## src/rtl/golomb_pkg.sv

```systemverilog
// Shared definitions for the Golomb ruler job sequencer: field widths,
// the sequencer state encoding and vector-width helpers.
package golomb_pkg;

  localparam int MARK_W  = 9;
  localparam int POS_W   = 7;
  localparam int NRES_W  = 6;
  localparam int JOBID_W = 8;
  localparam int CYC_W   = 32;

  typedef enum logic [1:0] {
    IDLE   = 2'd0,
    LOAD   = 2'd1,
    RUN    = 2'd2,
    REPORT = 2'd3
  } seq_state_t;

  // Width of one ruler prefix: one MARK_W field per mark, marks 0..num_positions
  function automatic int prefix_width(input int num_positions);
    return (num_positions + 1) * MARK_W;
  endfunction

  // Width of the full result vector: num_results complete rulers
  function automatic int result_width(input int num_positions, input int num_results);
    return prefix_width(num_positions) * num_results;
  endfunction

endpackage

```

## src/rtl/golomb_cycle_counter.sv

```systemverilog
// Saturating RUN-cycle counter with synchronous clear/enable and a
// terminal-count flag that looks at the value the counter is about to take.
module golomb_cycle_counter
  import golomb_pkg::*;
#(
  parameter logic [CYC_W-1:0] LIMIT = '1
) (
  input  logic             clk,
  input  logic             rst,
  input  logic             clear,
  input  logic             enable,
  output logic [CYC_W-1:0] count_next,
  output logic             terminal
);

  logic [CYC_W-1:0] count;

  // The incremented value sticks at all-ones instead of wrapping
  assign count_next = (count == '1) ? count : count + CYC_W'(1);
  assign terminal   = (count_next >= LIMIT);

  // Counter register: clear wins over enable
  always_ff @(posedge clk or posedge rst) begin
    if (rst) begin
      count <= '0;
    end else if (clear) begin
      count <= '0;
    end else if (enable) begin
      count <= count_next;
    end
  end

endmodule

```

## src/rtl/golomb_job_sequencer.sv

```systemverilog
// Runs one mark_counter_assembly through a stream of host sub-search jobs:
// latch the prefix, pulse the assembly reset, wait for done, and hand the
// tagged result record back over a valid/ready port.
// Optional feature macro: GOLOMB_WATCHDOG_EN (RUN-state cycle limit that
// produces a timeout record when the assembly never signals done).
module golomb_job_sequencer
  import golomb_pkg::*;
#(
  parameter int               MAXVALUE          = 22,
  parameter int               NUMPOSITIONS      = 5,
  parameter int               NUMRESULTS        = 10,
  parameter int               ASSY_RESET_CYCLES = 2,
  parameter logic [CYC_W-1:0] WATCHDOG_CYCLES   = 32'd1000000
) (
  input  logic                                                FXCLK,
  input  logic                                                RESET_IN,
  input  logic                                                job_valid,
  output logic                                                job_ready,
  input  logic [POS_W-1:0]                                    job_firstpos,
  input  logic [prefix_width(NUMPOSITIONS)-1:0]               job_firstvalues,
  output logic                                                assy_reset,
  output logic [POS_W-1:0]                                    assy_firstpos,
  output logic [prefix_width(NUMPOSITIONS)-1:0]               assy_firstvalues,
  input  logic                                                assy_done,
  input  logic [NRES_W-1:0]                                   assy_numResults,
  input  logic [result_width(NUMPOSITIONS, NUMRESULTS)-1:0]   assy_results,
  output logic                                                res_valid,
  input  logic                                                res_ready,
  output logic [JOBID_W-1:0]                                  res_jobid,
  output logic [NRES_W-1:0]                                   res_numResults,
  output logic [result_width(NUMPOSITIONS, NUMRESULTS)-1:0]   res_results,
  output logic [CYC_W-1:0]                                    res_cycles,
  output logic                                                res_timeout,
  output logic                                                busy
);

  localparam int PREFIX_W = prefix_width(NUMPOSITIONS);
  localparam int RESULT_W = result_width(NUMPOSITIONS, NUMRESULTS);

  // Mark positions must fit a mark field and the reset pulse must be non-empty
  if (MAXVALUE >= (1 << MARK_W) || ASSY_RESET_CYCLES < 1 || WATCHDOG_CYCLES == '0) begin : g_bad_params
    $error("golomb_job_sequencer: illegal parameter combination");
  end

  seq_state_t         state;
  seq_state_t         state_next;
  logic               accept;
  logic               capture_done;
  logic               capture_wd;
  logic               handshake;
  logic               run_en;
  logic               wd_hit;
  logic [31:0]        load_cnt;
  logic [JOBID_W-1:0] jobid;
  logic [CYC_W-1:0]   cycles_next;

  assign run_en = (state == RUN);

  golomb_cycle_counter #(
    .LIMIT(WATCHDOG_CYCLES)
  ) u_cycle_counter (
    .clk       (FXCLK),
    .rst       (RESET_IN),
    .clear     (accept),
    .enable    (run_en),
    .count_next(cycles_next),
    .terminal  (wd_hit)
  );

  // State register
  always_ff @(posedge FXCLK or posedge RESET_IN) begin
    if (RESET_IN) begin
      state <= IDLE;
    end else begin
      state <= state_next;
    end
  end

  // Next-state decode plus the handshake and capture strobes
  always_comb begin
    state_next   = state;
    accept       = 1'b0;
    capture_done = 1'b0;
    capture_wd   = 1'b0;
    handshake    = 1'b0;
    job_ready    = 1'b0;
    res_valid    = 1'b0;
    busy         = 1'b1;
    case (state)
      IDLE: begin
        busy      = 1'b0;
        job_ready = !RESET_IN;
        if (job_valid && !RESET_IN) begin
          accept     = 1'b1;
          state_next = LOAD;
        end
      end
      LOAD: begin
        if (load_cnt == 32'(ASSY_RESET_CYCLES - 1)) begin
          state_next = RUN;
        end
      end
      RUN: begin
        if (assy_done) begin
          capture_done = 1'b1;
          state_next   = REPORT;
        end
`ifdef GOLOMB_WATCHDOG_EN
        else if (wd_hit) begin
          capture_wd = 1'b1;
          state_next = REPORT;
        end
`endif
      end
      REPORT: begin
        res_valid = 1'b1;
        if (res_ready) begin
          handshake  = 1'b1;
          state_next = IDLE;
        end
      end
      default: begin
        state_next = IDLE;
      end
    endcase
  end

`ifndef GOLOMB_WATCHDOG_EN
  logic unused_wd_hit;
  assign unused_wd_hit = wd_hit;
`endif

  // Job prefix latch, assembly reset pulse and LOAD-phase length counter
  always_ff @(posedge FXCLK or posedge RESET_IN) begin
    if (RESET_IN) begin
      assy_reset       <= 1'b1;
      assy_firstpos    <= '0;
      assy_firstvalues <= '0;
      load_cnt         <= '0;
    end else begin
      assy_reset <= (state_next == LOAD);
      if (accept) begin
        assy_firstpos    <= job_firstpos;
        assy_firstvalues <= job_firstvalues;
        load_cnt         <= '0;
      end else if (state == LOAD) begin
        load_cnt <= load_cnt + 32'd1;
      end
    end
  end

  // Result record capture and job tag bookkeeping
  always_ff @(posedge FXCLK or posedge RESET_IN) begin
    if (RESET_IN) begin
      jobid          <= '0;
      res_jobid      <= '0;
      res_numResults <= '0;
      res_results    <= '0;
      res_cycles     <= '0;
    end else begin
      if (capture_done || capture_wd) begin
        res_jobid      <= jobid;
        res_cycles     <= cycles_next;
        res_results    <= assy_results;
        res_numResults <= capture_done ? assy_numResults : '0;
      end
      if (handshake) begin
        jobid <= jobid + JOBID_W'(1);
      end
    end
  end

`ifdef GOLOMB_WATCHDOG_EN
  // Timeout flag: done takes priority when it coincides with the limit
  always_ff @(posedge FXCLK or posedge RESET_IN) begin
    if (RESET_IN) begin
      res_timeout <= 1'b0;
    end else if (capture_done) begin
      res_timeout <= 1'b0;
    end else if (capture_wd) begin
      res_timeout <= 1'b1;
    end
  end
`else
  assign res_timeout = 1'b0;
`endif

  // Keep the derived widths visible to anyone reading the port list
  logic [PREFIX_W-1:0] unused_prefix_w;
  logic [RESULT_W-1:0] unused_result_w;
  assign unused_prefix_w = assy_firstvalues;
  assign unused_result_w = res_results;

endmodule

```

## config.mk

```make
export PLATFORM = asap7
export DESIGN_NAME = golomb_job_sequencer
export DESIGN_NICKNAME = d
export VERILOG_FILES = /design/src/rtl/golomb_pkg.sv /design/src/rtl/golomb_cycle_counter.sv /design/src/rtl/golomb_job_sequencer.sv
export SDC_FILE = /design/constraint.sdc
export NUM_CORES = 2
export LEC_CHECK = 0
export ABC_AREA = 1
export BUFFER_PORTS_ARGS = -buffer_cell BUFx2_ASAP7_75t_R
export CORE_AREA = 1 1 42.4 42.6
export CORNER = BC
export DETAILED_ROUTE_END_ITERATION = 10
export DIE_AREA = 0 0 43.4 43.6
export PLACE_DENSITY_LB_ADDON = 0.15
export RECOVER_POWER = 50
export SYNTH_ARGS = -nofsm -noshare
export SYNTH_HDL_FRONTEND = slang
export SYNTH_HIERARCHICAL = 1
export SYNTH_MINIMUM_KEEP_SIZE = 0
export SYNTH_SLANG_ARGS = --single-unit
```

## constraint.sdc

```tcl
# times in ps, capacitances in fF
create_clock -name FXCLK -period 3810 [get_ports FXCLK]
set_input_delay 762 -clock FXCLK [delete_from_list [all_inputs] [get_ports FXCLK]]
set_output_delay 762 -clock FXCLK [all_outputs]
set_load 0.5 [all_outputs]
```

Word-level counts from Yosys, hierarchy flattened --
Index checks and enable logic that the tools add are counted.
Storage, ports and cells: flip-flop bits (word level) 722, input bits 612, output and inout port bits 652, word-level logic and storage cells 44
Cells by class: add/subtract/negate cells 3, equal/unequal tests 6, muxes and demuxes 19, reductions and logical operators 5
Operators with widths (number):
- 32-bit 2-to-1 mux | 5
- 32-bit by 1-bit adder with 32-bit output, second input constant | 2
- 32-bit by 1-bit == test with 1-bit output, second input constant | 1
- 32-bit == test, second input constant | 1
- 1-bit 2-to-1 mux | 9
- 8-bit by 1-bit adder with 8-bit output, second input constant | 1
- 2-bit 2-to-1 mux | 4
- 2-bit case mux with 4 select lines | 1
- 2-bit by 1-bit == test with 1-bit output, second input constant | 2
- 2-bit == test, second input constant | 2
- 2-bit nonzero test | 2
- 2-bit logical NOT | 1
- 1-bit logical AND | 1
- 1-bit logical NOT | 1

Logic depth before layout (Yosys ltp) --
depth in word-level cells 5, mapped depth 11, mapped depth without buffers 10

Modules after synthesis --
The synthesis kept the hierarchy.
Modules (own cells, without submodules):
- golomb_job_sequencer | times used 1, cells an instance 3132, area each 449.399 sq um, sequential area each 261.565 sq um
- golomb_cycle_counter | times used 1, cells an instance 316, area each 39.993 sq um, sequential area each 12.131 sq um

Worst setup path before layout --
Ideal clock, no wire load.
kind input port to output port, start point input RESET_IN, end point output job_ready, arrival 2433.2 ps, required time 3048.0 ps, path slack 614.8 ps, stages on the path 2, path buffers 0, cells stage by stage INVx1 AND3x1
Between the ends: word-level cells in the longest chain between the ends 2
Ends and longest elaborated chain:
- from (decl) | RTL line golomb_job_sequencer.sv:16 | input logic RESET_IN,
- 1-bit logical NOT (no source line)
- 1-bit 2-to-1 mux | RTL line golomb_job_sequencer.sv:89 | case (state)
- to (decl) | RTL line golomb_job_sequencer.sv:18 | output logic job_ready,
Every way passes these cells.

Final worst setup path --
Same ends and word-level chain as after synthesis.

==> impl_results.md <==
- Failing checks: max-capacitance violations, max-slew violations
- Post-DP HPWL: 13.7 mm
- Fmax: 625 MHz
- Port buffer count: between 1000 and 1500
- Leakage: 275 nW
- M3 WL post-DR: a little over 7 mm
- Pint: between 0.8 and 0.9 mW
- Fin util: 36.5%
- Starting Density: 28.5%
- YS warnings: 33
- Net Sw Frac: 32.6%
- FP Rows: between 150 and 200
- Post-route setup slack: roughly 2200 ps
- Final Max Slew Viols: 484
- Register area: between 200 and 300 µm²
- Core area: 0.00171 mm²
- First-pass GRT wire length: 24.7 mm
- Sequential share of power: 41.0%
- Worst Path Arrival: 837 ps
- Worst Tran Pin Value: 520 ps
- CP delay by family, top: buffers and inverters
- Hold buffer count at CTS: 0
- Initial detailed-routing violation count: 1178
- Vias in the first global route: 33926
- Combinational share of power: 39.1%
- # Post-CTS Setup Buffers: 0
- Avg Synthesized Cell Area: 0.142 µm²
- Status: finished, violations left
- CTS tree: done
- CTS Buf Count: 43
- Crit end category: output pin
- WL M2: a little over 6 mm
- Post-layout min period: 1599 ps
- Slowest cell on crit path: AND3x1
- CTS H-tree lvls: 2
- DR vias/cell: 6.89
- Setup TNS: 0 ps
- Sinks on Clock Net: 722
- Area growth syn-to-layout: 28.2%
- Bufs and invs on worst path: 3
- Via Count: 39120
- Post-CTS resize count: 0
- Critical Path Start Type: primary input
- Worst-path clk slew: 15 ps
- Net Sw Power: 0.392 mW
- Share of cells above drive strength 1: 27.5%
- Final hold vios: 0
- Crit-path max FO: 3
- Slowest stage delay, CP: 26 ps
- Critical path type: in -> out
- Routed WL per cell: 3.17 µm
- Required @ worst endpoint: 3048 ps
- Worst min path class: reg -> reg
- R2r setup slk: 3212 ps
- Tot Pwr: 1.20 mW
- Drt total wl: 18.0 mm
- Max VDD drop: 0.000561 V
- DR DRC count: 0
- Final setup viols: 0
- Routability cong.: 0.616
- Worst slack at placement: 2218 ps
- Mapped Area: around 490 µm²
- Unrepaired setup endpoints after global routing: false
- Critical Path, Cell by Cell: BUFx2, INVx1, AND3x1, BUFx2
- GRT Total Usage: 10.9%
- Final period utilization: roughly two fifths
- Largest net degree at the start of global routing: roughly 190
- Layout Nets: 5872
- Multi-input gate area: around 160 µm²
- Die area: 0.00189 mm²
- Power Density: 1930 mW/mm²
- Worst Skew: 9.40 ps
- Bufs on Longest Clock Path: 3
- Most used cell, CP: BUFx2
- Die H: around 44 µm
- Slew headroom: -62.4%
- Syn Inst Count: 3426
- Post-DRT Antenna Nets: 0
- Num ports: 1264
- CTS root buf: BUFx8
- Ant diodes: 0
- Clock Power Share: just under 20%
- M4 wire length: a little over 3 mm
- Die Width: 43.4 µm
- Fill cells: about 8700
- First-pass DRT Iterations: 4
- Latest clock arrival within the worst-skew pair: a little over 80 ps
- GRT Residual Overflow: 0
- Max-cap violations: 3
cell usage in the layout, fill, tap and decap left out, types with 17 or more instances in the layout:
master       count
INVx1          736
NOR3x1          17
AO22x1          19
NOR2x1         182
DFFASRHQNx1    722
AND3x1         594
AO21x1         662
NAND2x1        102
BUFx16f         41
OAI21x1         32
TIEHIx1        722
AOI21x1         18
BUFx2         1276
state kept, by name, summed over array words and instances, names as in the netlist:
name / count
res_numResults: 6
load_cnt: 32
state: 2
res_cycles: 32
assy_firstvalues: 54
res_results: 540
u_cycle_counter/count: 32
assy_firstpos: 7
assy_reset: 1
res_jobid: 8
jobid: 8
per-stage QoR:
step / std cells / area, µm² / hold slack (ps)
2_1_floorplan: 4146 / 518 / 42.4
3_3_place_gp: 5594 / 605 / 44.9
3_5_place_dp: 5594 / 605 / 44.8
4_1_cts: 5673 / 624 / 45.1
5_1_grt: 5677 / 624 / 46.5
6_report: 5677 / 624 / 44.3
worst reg2reg max path: stages (launching register included):
cell	delay [ps]
DFFASRHQNx1	67
INVx3	18
AND3x1	75
INVx11	13
BUFx2	43
BUFx2	115
BUFx3	182
AO21x1	78
power by group through the flow:
stage / combinational (mW) / clock (mW) / sequential, mW
final: 0.472 / 0.239 / 0.494
after global routing: 0.502 / 0.251 / 0.499
after CTS: 0.477 / 0.243 / 0.494
after detailed placement: 0.474 / 0 / 0.499
after global placement: 0.474 / 0 / 0.500
after floorplan: 0.265 / 0 / 0.510
cell type report:
type / instances / area share [%]
clock inverters: 13 / 0.351
inverters: 746 / 5.28
flip-flops and latches: 722 / 43.9
repair buffers: 1292 / 15.3
tie cells: 723 / 5.07
clock buffers: 66 / 2.74
well taps: 383 / 1.79
multi-input cells: 1732 / 25.6
final timing paths:
kind | start | to | cells past startpoint
max | RESET_IN | job_ready | 4
min | u_cycle_counter/count[30]$_DFFE_PP0P_ | u_cycle_counter/count[30]$_DFFE_PP0P_ | 1
max reg2reg | state[1]$_DFF_PP0_ | res_results[174]$_DFFE_PP0P_ | 7
min reg2reg | u_cycle_counter/count[30]$_DFFE_PP0P_ | u_cycle_counter/count[30]$_DFFE_PP0P_ | 1
max in group asynchronous | RESET_IN | res_results[207]$_DFFE_PP0P_ | 6
min in group asynchronous | RESET_IN | u_cycle_counter/count[0]$_DFFE_PP0P_ | 2
routing by layer:
metal | vias to the layer above | global-route usage, % | part of all wire [%]
M3 | 2783 | 18.4 | 40
M1 | 13723 | - | -
M6 | 2 | 0 | 0
M5 | 20 | 5.28 | 8.5
M7 | - | 0 | 0.022
M2 | 21844 | 22.7 | 35
M4 | 748 | 8.66 | 17
No activity file was read; power rests on OpenSTA's default activity.
